==> src/rtl/bufgctrl_switch_seq.sv <==
// -----------------------------------------------------------------------------
// bufgctrl_switch_seq
//   Drives the S0/S1, CE0/CE1 and IGNORE0/IGNORE1 pins of a single BUFGCTRL
//   global clock mux. A switch request is taken over a valid/ready handshake and
//   is carried out as a break-before-make sequence: the old select drops, both
//   selects stay low for OFF_CYCLES, the new select rises, and the switch is
//   reported done ON_CYCLES later. The block runs on a free-running control
//   clock. CLK0_ALIVE/CLK1_ALIVE are expected to be synchronized already.
//
// Ports
//   CLK, RST_N            control clock, synchronous active-low reset
//   REQ_VALID/REQ_READY   request handshake
//   REQ_SEL               requested source (0 -> I0, 1 -> I1)
//   REQ_FORCE             assert IGNORE on the old source during the switch
//   CLK0_ALIVE/CLK1_ALIVE source running status
//   GATE                  level: stop the global clock (both CE low) while idle
//   S0,S1,CE0,CE1         BUFGCTRL select and enable pins
//   IGNORE0,IGNORE1       BUFGCTRL ignore pins
//   CUR_SEL               committed active source
//   BUSY                  switch sequence in progress
//   DONE / ERR            one-cycle completion / rejection-or-abort pulses
// -----------------------------------------------------------------------------
module bufgctrl_switch_seq #(
   parameter int INIT_SEL   = 0,
   parameter int OFF_CYCLES = 8,
   parameter int ON_CYCLES  = 8,
   parameter int CNT_W      = 8
) (
   input  logic CLK,
   input  logic RST_N,
   input  logic REQ_VALID,
   input  logic REQ_SEL,
   input  logic REQ_FORCE,
   output logic REQ_READY,
   input  logic CLK0_ALIVE,
   input  logic CLK1_ALIVE,
   input  logic GATE,
   output logic S0,
   output logic S1,
   output logic CE0,
   output logic CE1,
   output logic IGNORE0,
   output logic IGNORE1,
   output logic CUR_SEL,
   output logic BUSY,
   output logic DONE,
   output logic ERR
);

   typedef enum logic [1:0] {IDLE, DESEL, WAIT_OFF, WAIT_ON} state_t;

   localparam logic             INIT_B   = (INIT_SEL != 0);
   localparam logic [CNT_W-1:0] OFF_LOAD = CNT_W'(OFF_CYCLES - 1);
   localparam logic [CNT_W-1:0] ON_LOAD  = CNT_W'(ON_CYCLES - 1);

   state_t           state, state_nxt;
   logic [CNT_W-1:0] cnt, cnt_nxt;
   logic             tgt, tgt_nxt;
   logic             cur, cur_nxt;
   logic [1:0]       sel, sel_nxt;   // {S1, S0}
   logic [1:0]       ce, ce_nxt;     // {CE1, CE0}
   logic [1:0]       ign, ign_nxt;   // {IGNORE1, IGNORE0}
   logic             busy, busy_nxt;
   logic             done, done_nxt;
   logic             err, err_nxt;
   logic             rdy, rdy_nxt;
   logic [1:0]       alive;

   assign alive = {CLK1_ALIVE, CLK0_ALIVE};

   always_comb begin
      state_nxt = state;
      cnt_nxt   = cnt;
      tgt_nxt   = tgt;
      cur_nxt   = cur;
      sel_nxt   = sel;
      ce_nxt    = ce;
      ign_nxt   = ign;
      busy_nxt  = busy;
      done_nxt  = 1'b0;
      err_nxt   = 1'b0;
      rdy_nxt   = rdy;

      case (state)
         IDLE: begin
            ce_nxt = {2{~GATE}};
            if (REQ_VALID) begin
               if (REQ_SEL == cur) begin
                  done_nxt = 1'b1;
               end else if (!alive[REQ_SEL]) begin
                  err_nxt = 1'b1;
               end else begin
                  // Break first: old select drops, both enables forced on so
                  // the mux can complete its internal handover.
                  state_nxt = DESEL;
                  tgt_nxt   = REQ_SEL;
                  cnt_nxt   = OFF_LOAD;
                  sel_nxt   = 2'b00;
                  ce_nxt    = 2'b11;
                  ign_nxt   = cur ? {REQ_FORCE, 1'b0} : {1'b0, REQ_FORCE};
                  busy_nxt  = 1'b1;
                  rdy_nxt   = 1'b0;
               end
            end
         end

         DESEL, WAIT_OFF, WAIT_ON: begin
            // DESEL shares the off-count so the new select rises exactly
            // OFF_CYCLES after the old one fell.
            if (state != DESEL && !alive[tgt]) begin
               state_nxt = IDLE;
               sel_nxt   = cur ? 2'b10 : 2'b01;
               ce_nxt    = {2{~GATE}};
               ign_nxt   = 2'b00;
               busy_nxt  = 1'b0;
               err_nxt   = 1'b1;
               rdy_nxt   = 1'b1;
            end else if (state == WAIT_ON) begin
               if (cnt == '0) begin
                  state_nxt = IDLE;
                  cur_nxt   = tgt;
                  ce_nxt    = {2{~GATE}};
                  ign_nxt   = 2'b00;
                  busy_nxt  = 1'b0;
                  done_nxt  = 1'b1;
                  rdy_nxt   = 1'b1;
               end else begin
                  cnt_nxt = cnt - 1'b1;
               end
            end else begin
               if (cnt == '0) begin
                  state_nxt = WAIT_ON;
                  sel_nxt   = tgt ? 2'b10 : 2'b01;
                  cnt_nxt   = ON_LOAD;
               end else begin
                  state_nxt = WAIT_OFF;
                  cnt_nxt   = cnt - 1'b1;
               end
            end
         end

         default: state_nxt = IDLE;
      endcase
   end

   always_ff @(posedge CLK) begin
      if (!RST_N) begin
         state <= IDLE;
         cnt   <= '0;
         tgt   <= INIT_B;
         cur   <= INIT_B;
         sel   <= INIT_B ? 2'b10 : 2'b01;
         ce    <= 2'b11;
         ign   <= 2'b00;
         busy  <= 1'b0;
         done  <= 1'b0;
         err   <= 1'b0;
         rdy   <= 1'b1;
      end else begin
         state <= state_nxt;
         cnt   <= cnt_nxt;
         tgt   <= tgt_nxt;
         cur   <= cur_nxt;
         sel   <= sel_nxt;
         ce    <= ce_nxt;
         ign   <= ign_nxt;
         busy  <= busy_nxt;
         done  <= done_nxt;
         err   <= err_nxt;
         rdy   <= rdy_nxt;
      end
   end

   assign S0        = sel[0];
   assign S1        = sel[1];
   assign CE0       = ce[0];
   assign CE1       = ce[1];
   assign IGNORE0   = ign[0];
   assign IGNORE1   = ign[1];
   assign CUR_SEL   = cur;
   assign BUSY      = busy;
   assign DONE      = done;
   assign ERR       = err;
   assign REQ_READY = rdy;

endmodule

==> config.mk <==
export PLATFORM = ihp-sg13g2
export DESIGN_NAME = bufgctrl_switch_seq
export DESIGN_NICKNAME = d
export VERILOG_FILES = /design/src/rtl/bufgctrl_switch_seq.sv
export SDC_FILE = /design/constraint.sdc
export NUM_CORES = 1
export LEC_CHECK = 0
export ABC_AREA = 1
export BUFFER_PORTS_ARGS = -buffer_cell sg13g2_buf_4
export CAP_MARGIN = 20
export CORE_MARGIN = 20
export CORE_UTILIZATION = 50
export CTS_BUF_LIST = sg13g2_buf_4
export DETAILED_ROUTE_END_ITERATION = 10
export GPL_TIMING_DRIVEN = 0
export HOLD_SLACK_MARGIN = 0.08
export PLACE_DENSITY = 0.72
export SLEW_MARGIN = 20
export SYNTH_ARGS = -nofsm -noshare
export SYNTH_HDL_FRONTEND = slang
export SYNTH_SLANG_ARGS = --single-unit
==> constraint.sdc <==
create_clock -name CLK -period 1.3 [get_ports CLK]
set_clock_uncertainty 0.05 [all_clocks]
set_input_delay 0.065 -clock CLK [delete_from_list [all_inputs] [get_ports CLK]]
set_output_delay 0.065 -clock CLK [all_outputs]
set_load 0.03 [all_outputs]
**Word level (Yosys, flattened, before mapping)**

Cells that the tools add are included.
W data, S select, Z words.

- Reductions and logical operators: 12
- Add/sub/neg operators: 1
- Magnitude comparators: 2
- Bitwise operators: 3
- Muxes and demuxes: 68
- Eq/ne operators: 14

Operator list:

| kind | count |
|---|---|
| $mux W8 | 7 |
| $mux W2 | 26 |
| $mux W1 | 26 |
| $pmux W2 S2 | 4 |
| $pmux W8 S2 | 1 |
| $reduce_and A5 Y1 | 3 |
| $ne A3 B3 Y1 const B | 4 |
| $reduce_and A4 Y1 | 3 |
| $logic_not A8 Y1 | 1 |
| $ne A2 B2 Y1 const B | 4 |
| $pmux W1 S2 | 4 |
| $sub A8 B1 Y8 const B | 1 |
| $eq A2 B2 Y1 const B | 2 |
| $lt A1 B2 Y1 const B | 2 |
| $ne A4 B4 Y1 const B | 1 |
| $not A1 Y1 | 3 |
| $reduce_or A3 Y1 | 1 |
| $eq A2 B1 Y1 const B | 1 |
| $logic_not A2 Y1 | 1 |
| $ne A2 B1 Y1 const B | 1 |
| $reduce_and A2 Y1 | 1 |
| $eq A1 B1 Y1 | 1 |
| $logic_and A1 B1 Y1 | 1 |
| $logic_not A1 Y1 | 1 |

- Output and inout port bits: 11
- Register bits: 22
- Logic and storage cells: 111

**Longest topological paths before layout**

Gate-level depths: netlist of run 1.

- Depth in word-level cells: 6
- Mapped depth: 12
- Depth with buffers taken out: 11

**Worst setup path after synthesis of run 1**

Ideal clock, no wire load.

- Kind: reg-to-reg
- Start: register cur, in the netlist CUR_SEL
- End: register cnt[6]
- Required time: 1.129 ns
- Arrival: 1.047 ns
- Cell stages (with the launch flop): 11
- Path slack: 0.082 ns
- Cell sequence: dfrbpq_1 -> xnor2_1 -> inv_1 -> and3_1 -> nand2_1 -> nand2_1 -> nand2_2 -> buf_8 -> nand2_1 -> nand2_1 -> nor2_1

- Cells in the longest elaborated chain, start to end: 3

Ends and longest elaborated chain:

| item | RTL line | text |
|---|---|---|
| start, declared | 59 | `logic cur, cur_nxt;` |
| start signal, assigned | 163 | `cur <= cur_nxt;` |
| $eq A1 B1 Y1 | 88 | `if (REQ_SEL == cur) begin` |
| $ne A2 B2 Y1 (no line) | n/a |  |
| $reduce_and A5 Y1 (no line) | n/a |  |
| end signal, assigned | 161 | `cnt <= cnt_nxt;` |
| end, declared | 57 | `logic [CNT_W-1:0] cnt, cnt_nxt;` |

No other way between the ends.
A chain may end at the register's enable or synchronous reset.

**Worst setup path after layout of run 1**

- Start: register cnt[1]
- End: register cnt[1]

- Cells in the longest elaborated chain, start to end: 5
- Elaborated cells on any way between the ends: 9
- Those cells by class: add/sub: 1; eq/ne: 1; mux: 5; reduce/logical: 2

Ends and longest elaborated chain:

| item | RTL line | text |
|---|---|---|
| $sub A8 B1 Y8 / $logic_not A8 Y1 (equally long branches) | n/a |  |
| $mux W8 (on tied branches) | 131, 119 |  |
| $mux W8 | 118 | `end else if (state == WAIT_ON) begin` |
| $mux W8 | 110 | `if (state != DESEL && !alive[tgt]) begin` |
| $pmux W8 S2 | 84 | `case (state)` |

Parallel ways exist; a longest one is shown, timed or not. The select of a mux whose other input is x is not followed.

==> metrics, run 1 <==
period utilization 101%; # rows 16; count of final max-slew check failures 0; most numerous cell in the Yosys netlist nand2_1; drt total wl about 4.7 mm; share of cells above drive strength 1 23.5%; Critical Path AT roughly 1300 ps; Final setup viols 3; total global-route track usage between 5 and 6%; Worst-Margin Slew approximately 200 ps; Hold Crit Class in -> reg; Synth Warn # 1; Detailed Route Iter0 Violations about 140; DR pass1 iterations 4; CTS tree built; dpl cell area 0.00257 sq mm; Placed Instances a little under 200; failing checks negative setup slack; root buffer cell buf_4; setup slack, reg-to-reg -7 ps; synth top area cells dfrbpq_1 (48%), nand2_1 (11%), nand3_1 (7.6%); I/O pin count 19; total inserted antenna cells 0; Reg2Reg Depth 9; Post-Layout Cell Count 234; max-fanout violation count 0; power density over the cells just under 600 mW/mm^2; setup ws final -6.67 ps; Final Cell Area about 0.0031 sq mm; synthesized area 0.00215 sq mm; initial core utilization 54.4%; Worst-Skew Late Latency ~190 ps; area leader, netlist dfrbpq_1; Final GP Congestion approximately 0.48; core area between 0.003 and 0.004 sq mm; RSZ-0062 raised after global routing yes; Rel. slew slack roughly nine tenths; CP required 1320 ps; Syn Area/Cell 14.1 sq um; minimum clock period 1310 ps; DP HPWL 3.04 mm; FMAX ~0.77 GHz; Power Total 1.78 mW; Yosys reg bits 21; Antenna Violating Nets Remaining 0; reg-to-reg endpoint cnt[1]; synth unique cells 24; DR WL/cell roughly 20 microns; Reg-to-Reg Start cnt[1]; Vias 1278; final hold slack ~85 ps; clock sink count 21; crit path max fanout 4; initial antenna violation count 0; number of port buffers 18; DIE HEIGHT around 110 microns; sequential fraction of the synthesis area a little under half; Worst Hold Depth 4; GRT Residual Overflow 0; layout overhead on the synthesized area 42.9%; Synth Instances 152; run status finished, violations left; Synth top cells by count nand2_1 (34), dfrbpq_1 (21), nand3_1 (18); first-pass GRT wire length between 6 and 7 mm; P_leak about 74 nW; Die X 106 microns; residual DRC count 0; endpoint of the worst hold path ce[0]; largest net degree at the start of global routing 9; Num CTS Buffers 5; Synth top area share 47.9%; Worst Min Path Start GATE; post-DR vias/cell approximately 5.5; CP endpoint kind flip-flop; Max clock buf depth 2; CP Class reg -> reg; Worst Setup Start Kind flip-flop; dominant synthesized flop cell dfrbpq_1; Max Cap Violations 0; die area between 0.01 and 0.015 sq mm; n_taps 0; pre-CTS setup slack -303 ps; number of global-route vias before repair 1152; peak supply drop around 7.8 mV; H-tree levels 2; final hold vios 0; clk slew on worst S/H paths approximately 50 ps; nets@finish around 240
[state kept, by name, summed over array words and instances (netlist names)]
signal     flops
ign            2
CUR_SEL        1
DONE           1
BUSY           1
state          2
cnt            8
REQ_READY      1
tgt            1
ce             1
ERR            1
sel            2
[per-stage QoR]
stage                     utilization, %  setup TNS [ps]
after CTS                           70.9               0
after detailed placement            65.2           -2020
after global placement              64.7            -662
after floorplan                        -               0
final                               77.7           -11.0
after global routing                77.7           -1410
[metal layers]
layer   up-vias  wire length, microns  global-route usage [%]
Metal5        -                     0                       0
Metal4        0                   357                   0.134
Metal3       60                  1870                    8.23
Metal2      562                  2500                    15.3
Metal1      656                     -                       -
[cells in the final DEF, fill, tap and decap left out, types with 5 or more instances in the layout]
cell type   n
a21oi_1    11
a21oi_2     5
buf_1      32
buf_4      24
dfrbpq_1   18
inv_1      17
nand2_1    28
nand2_2     8
nand3_1    18
nor2_1     10
nor2_2      6
o21ai_1     5
tiehi      21
[power breakdown]
part | internal [mW] | switching (mW) | total, mW
Sequential | 0.953 | 0.0331 | 0.987
Combinational | 0.228 | 0.271 | 0.499
Clock | 0.149 | 0.150 | 0.298
[repair_timing]
item | CTS | global route
cloned | 0 | 0
setup endpoints to repair | 12 | 17
gates resized for setup | 10 | 16
pin swaps | 3 | 12
setup buffers | 7 | 25
hold buffers | 3 | 0
hold endpoints to repair | 7 | 0
[worst max-delay path by stage]
stage / start / to / cells after the start
2_1_floorplan: CUR_SEL / cnt[6] / 10
3_3_place_gp: cnt[0] / cnt[0] / 8
3_5_place_dp: cnt[0] / cnt[2] / 9
4_1_cts: cnt[0] / cnt[2] / 9
5_1_grt: cnt[1] / cnt[3] / 9
6_report: cnt[1] / cnt[1] / 9
[cells by family after synthesis]
group	count (synthesis)	synth area share, %
and+or+nand+nor	86	33.8
AOI/OAI and AO/OA	22	9.63
DFF	21	47.9
buffers and inverters	19	6.26
xor gates and xnor gates	3	2.03
other	1	0.338
[critical path, stage by stage, from the launching register on]
cell      delay [ps]
dfrbpq_2         210
nor2_2            90
nand4_1          170
nor3_2           120
nand3b_1         170
nand2_2           90
buf_8             90
buf_8             70
o21ai_1           70
nor2_1            60
[cell type report]
type	instances	area (sq um)
Buffer	3	45.4
Clock buffer	5	72.6
Clock inverter	3	16.3
Fill cell	186	880
Inverter	16	90.7
Multi-Input combinational cell	111	1050
Sequential cell	21	1030
Tie cell	21	152
Timing Repair Buffer	54	604
No activity file was read; power rests on OpenSTA's default activity.
==> run 2: changes to the inputs <==
- ABC_AREA: 1 -> not set
- CTS_CLUSTER_SIZE: not set -> 5
- PLACE_DENSITY: 0.72 -> 0.71
==> metrics, run 2 <==
run status completed; core area 0.00429 sq mm; synth unique cells 27; Max Cap Violations 0; Vias between 1000 and 1500; Final GP Congestion between 0.4 and 0.5; FMAX about 0.79 GHz; Setup Total Neg Slack 0 ps; Most flops, register cnt; max-fanout violation count 0; die area between 0.01 and 0.015 sq mm; number of global-route vias before repair about 1200; peak supply drop just under 6 mV; dominant synthesized flop cell dfrbpq_1; P_leak 96.3 nW; sequential fraction of the synthesis area 45.6%; DIE HEIGHT about 110 microns; Final setup viols 0; number of port buffers 18; DP HPWL ~3.3 mm; # rows 17; total inserted antenna cells 0; CP required 1320 ps; Antenna Violating Nets Remaining 0; crit path max fanout 8; Worst-Skew Late Latency around 200 ps; Reg2Reg Depth 7; first-pass GRT wire length ~7.1 mm; clock sink count 21; layout overhead on the synthesized area 34.3%; DR WL/cell between 20 and 25 microns; Max clock buf depth 2; number of flip-flops in the largest register 8; post-DR vias/cell ~5.8; Critical Path AT ~1300 ps; Worst Setup Start Kind flip-flop; setup slack, reg-to-reg 40 ps; most numerous cell in the Yosys netlist o21ai_1; largest net degree at the start of global routing 9; synth top area cells dfrbpq_1 (46%), o21ai_1 (8.8%), a21oi_1 (6.4%); share of cells above drive strength 1 20.2%; clock share of power 19.4%; Detailed Route Iter0 Violations 100; most frequent cells in the layout buf_4 (24), o21ai_1 (22), tiehi (21); internal power 1.19 mW; Syn Area/Cell 14.6 sq um; final hold slack between 100 and 150 ps; DR pass1 iterations 4; Reg-to-Reg Start tgt; count of final max-slew check failures 0; Yosys reg bits 21; CP Class reg -> reg; area leader, netlist dfrbpq_1; Worst-Margin Slew just over 200 ps; initial antenna violation count 0; Rel. slew slack 92.0%; Synth top area share 45.6%; Setup crit start tgt; CTS tree built; commonest non-fill, non-tap cell in the layout buf_4; residual DRC count 0; end of the critical path cnt[5]; Synth Instances between 150 and 200; Synth top cells by count o21ai_1 (22), dfrbpq_1 (21), a21oi_1 (16), inv_1 (16), nand2_1 (13); n_taps 0; I/O pin count 19; Comb pwr share roughly a fifth; power density over the cells about 500 mW/mm^2; drt total wl ~4.5 mm; P_sw between 0.3 and 0.4 mW; period utilization a little over nine tenths; Hold Crit Class in -> reg; FILL cells 212; synthesized area between 0.002 and 0.0025 sq mm; final hold vios 0; H-tree levels 2; Num CTS Buffers 5; clk slew on worst S/H paths 40 ps; root buffer cell buf_4; Power Total about 1.5 mW; RSZ-0062 raised after global routing yes; Die X between 100 and 150 microns; nets@finish between 200 and 250; initial core utilization 52.6%; total global-route track usage 5.76%; minimum clock period roughly 1300 ps; Sequential Area just over 0.001 sq mm; footprint of the multi-input gates 0.00114 sq mm; GRT Residual Overflow 0; reg-to-reg endpoint cnt[5]; CP endpoint kind flip-flop; part of the power in registers between 60% and 70%; Synth Warn # 1; switch share 22.5%
[run 2: cell count changes after synthesis, moves of 3 or more]
cell	change
nand3_1	-12
and2_1	+4
nor2_1	-3
o21ai_1	+17
nand2_1	-21
a221oi_1	+4
a21o_1	+4
buf_1	+3
[run 2: worst max-delay path, cell delays in order (launching register included)]
cell	delay, ps
dfrbpq_2	200
buf_8	80
mux2_2	200
o21ai_1	160
buf_2	140
o21ai_1	80
and2_2	140
o21ai_1	80
[run 2: kinds of logic (layout without fill, tap and decap cells)]
group / count (synthesis) / after routing / synth area share [%]
AO/OA/AOI/OAI: 47 / 47 / 20.6
AND/OR/NAND/NOR: 62 / 62 / 25.6
multiplexers: 2 / 2 / 1.69
flip-flops: 21 / 21 / 45.6
buffers and inverters: 21 / 69 / 5.55
XOR/XNOR: 1 / 1 / 0.643
other: 1 / 21 / 0.322
[run 2: layout make-up]
type                            count  share of cell area, %
Tie cell                           21                   5.03
Clock buffer                        5                   2.39
Inverter                           16                   2.87
Sequential cell                    21                   34.1
Clock inverter                      3                  0.539
Multi-Input combinational cell    112                   37.5
Timing Repair Buffer               43                   17.2
Buffer                              2                  0.479
[run 2: metal layers]
metal   global-route usage [%]  vias to the layer above  part of all wire [%]  routed length, microns
Metal1                       -                      671                     -                       -
Metal2                    15.3                      583                    52                    2350
Metal3                    8.62                       42                    43                    1920
Metal4                       0                        2                   5.0                     226
Metal5                       0                        -                 0.067                       3
[run 2: how the worst min path moves through the flow]
stage | from | to | slack [ps] | cells after the start
after floorplan | RST_N | cnt[1] | 110 | 2
after global placement | REQ_FORCE | ign[1] | 210 | 3
after detailed placement | RST_N | cnt[1] | 210 | 3
after CTS | REQ_SEL | DONE | 90 | 4
after global routing | REQ_SEL | tgt | 100 | 4
final | REQ_SEL | tgt | 110 | 4
[run 2: repair_timing]
| item | in CTS | in global routing |
|---|---|---|
| cloned | 0 | 0 |
| setup endpoints to repair | 13 | 12 |
| resized for setup | 10 | 11 |
| hold endpoints to repair | 7 | 0 |
| hold buffers | 3 | 0 |
| pin swaps | 4 | 11 |
| setup buffers | 9 | 6 |
[run 2: per-stage QoR]
stage / util (%) / setup WS, ps / instance area, sq um / instances
3_3_place_gp: 62.1 / -96.4 / 2660 / 193
4_1_cts: 68.9 / 10.6 / 2960 / 220
5_1_grt: 70.7 / -31.3 / 3030 / 223
6_report: 70.7 / 35.8 / 3030 / 223
3_5_place_dp: 63.3 / -164 / 2710 / 200
2_1_floorplan: - / 108 / 2400 / 175
[run 2: power groups by stage]
stage	sequential, mW	combinational (mW)	clock, mW
after floorplan	0.953	0.154	0
after global placement	0.942	0.242	0
after detailed placement	0.939	0.259	0
after CTS	0.928	0.281	0.308
after global routing	0.934	0.338	0.335
final	0.930	0.310	0.298
==> run 3: changes to the inputs <==
==> constraint.sdc (replaced) <==
create_clock -name CLK -period 1.3 [get_ports CLK]
set_clock_uncertainty 0.05 [all_clocks]
set_input_delay 0.195 -clock CLK [delete_from_list [all_inputs] [get_ports CLK]]
set_output_delay 0.195 -clock CLK [all_outputs]
set_load 0.03 [all_outputs]
==> metrics, run 3 (synthesis results as in run 2) <==
n_taps 0; DP HPWL between 3 and 4 mm; run status completed; DR WL/cell ~20 microns; crit path max fanout 8; H-tree levels 2; Final Cell Area just under 0.003 sq mm; number of global-route vias before repair roughly 1200; Die X roughly 110 microns; first-pass GRT wire length ~7.1 mm; Stages on worst setup path 7; GRT Residual Overflow 0; share of cells above drive strength 1 around 20%; CP endpoint kind flip-flop; commonest non-fill, non-tap cell in the layout buf_4; number of port buffers 18; Num CTS Buffers 5; period utilization 97.6%; Final setup viols 0; DR pass1 iterations 4; final hold slack around 130 ps; setup slack, reg-to-reg 30 ps; total global-route track usage around 5.7%; CP required 1320 ps; initial core utilization 52.6%; minimum clock period 1270 ps; count of final max-slew check failures 0; peak supply drop roughly 6 mV; pre-CTS setup slack -164 ps; Hold Crit Class in -> reg; CP Class reg -> reg; die area between 0.01 and 0.015 sq mm; Vias between 1000 and 1500; clock sink count 21; Worst-Margin Slew 193 ps; clk slew on worst S/H paths about 40 ps; Most flops, register cnt; Final GP Congestion 0.487; FILL cells ~210; Critical Path AT 1290 ps; initial antenna violation count 0; P_leak between 90 and 100 nW; CP delay by family, top compound AO/OA/AOI/OAI gates; FMAX 0.788 GHz; DIE HEIGHT 107 microns; residual DRC count 0; Antenna Violating Nets Remaining 0; layout overhead on the synthesized area 31.9%; number of flip-flops in the largest register 8; setup ws final 31.7 ps; core area 0.00429 sq mm; most frequent cells in the layout buf_4 (24), o21ai_1 (22), tiehi (21); Reg2Reg Depth 7; final hold vios 0; post-DR vias/cell about 6; root buffer cell buf_4; largest net degree at the start of global routing 9; Buf/Inv on CP 2; nets@finish 227; Max Cap Violations 0; Detailed Route Iter0 Violations just over 80; Worst Hold Depth 3; I/O pin count 19; # rows 17; Setup Total Neg Slack 0 ps; Power Total ~1.5 mW; Worst path most repeated cell o21ai_1; drt total wl around 4.5 mm; CTS tree built; Rel. slew slack between 90 and 100%; Max clock buf depth 2; cts hold-fix bufs 0; power density over the cells a little over 500 mW/mm^2; dpl cell area approximately 0.0027 sq mm; CP peak stage delay about 200 ps; critical path, cell by cell buf_8, mux2_2, o21ai_1, buf_2, o21ai_1, and2_2, o21ai_1; total inserted antenna cells 0; max-fanout violation count 0; Slowest-stage cell, CP dfrbpq_2; Worst-Skew Late Latency roughly 200 ps; RSZ-0062 raised after global routing yes; Worst Setup Start Kind flip-flop
-- run 3: changes by cell type in the layout (fill, tap and decap cells not counted), sizes merged --
cell	previous run	this run
dlygate4sd3	3	0
-- run 3: area by class of cell --
| class | count | area [sq um] | share of cell area, % |
|---|---|---|---|
| tie | 21 | 152 | 5.12 |
| sequential | 21 | 1030 | 34.6 |
| buffer | 2 | 14.5 | 0.488 |
| timing repair buffer | 40 | 472 | 15.8 |
| clock buffer | 5 | 72.6 | 2.44 |
| inverter | 16 | 87.1 | 2.93 |
| clock inverter | 3 | 16.3 | 0.548 |
| multi-input combinational | 112 | 1130 | 38.0 |
-- run 3: routing by layer --
metal	routed length (microns)	up-vias	global-route usage, %
Metal1	-	666	-
Metal2	2370	581	15.0
Metal3	1930	31	8.59
Metal4	146	4	0
Metal5	8	-	0
-- run 3: timing repair --
| action | 4_1_cts | 5_1_grt |
|---|---|---|
| cloned | 0 | 0 |
| setup buffers | 9 | 6 |
| resized for setup | 10 | 10 |
| endpoints found under the setup margin | 13 | 12 |
| pin swaps | 4 | 11 |
-- run 3: worst paths after layout --
kind	from	endpoint
setup / recovery	tgt	cnt[5]
hold / removal	RST_N	cnt[1]
setup reg to reg	tgt	cnt[5]
hold reg to reg	cnt[7]	cnt[7]
-- run 3: power by group --
| part | total [mW] | internal (mW) | switching (mW) |
|---|---|---|---|
| clock network | 0.299 | 0.149 | 0.151 |
| registers | 0.930 | 0.912 | 0.0181 |
| logic | 0.305 | 0.126 | 0.179 |
| total | 1.53 | 1.19 | 0.347 |
-- run 3: worst register-to-register path, stage by stage (launching register included) --
cell and delay [ps]:
dfrbpq_2 200, buf_8 80, mux2_2 200, o21ai_1 160
buf_2 140, o21ai_1 80, and2_2 140, o21ai_1 80
-- run 3: per-stage QoR --
stage                     util (%)  cells
after CTS                     67.8    217
after global placement        62.1    193
after floorplan                  -    175
after global routing          69.4    220
final                         69.4    220
after detailed placement      63.3    200
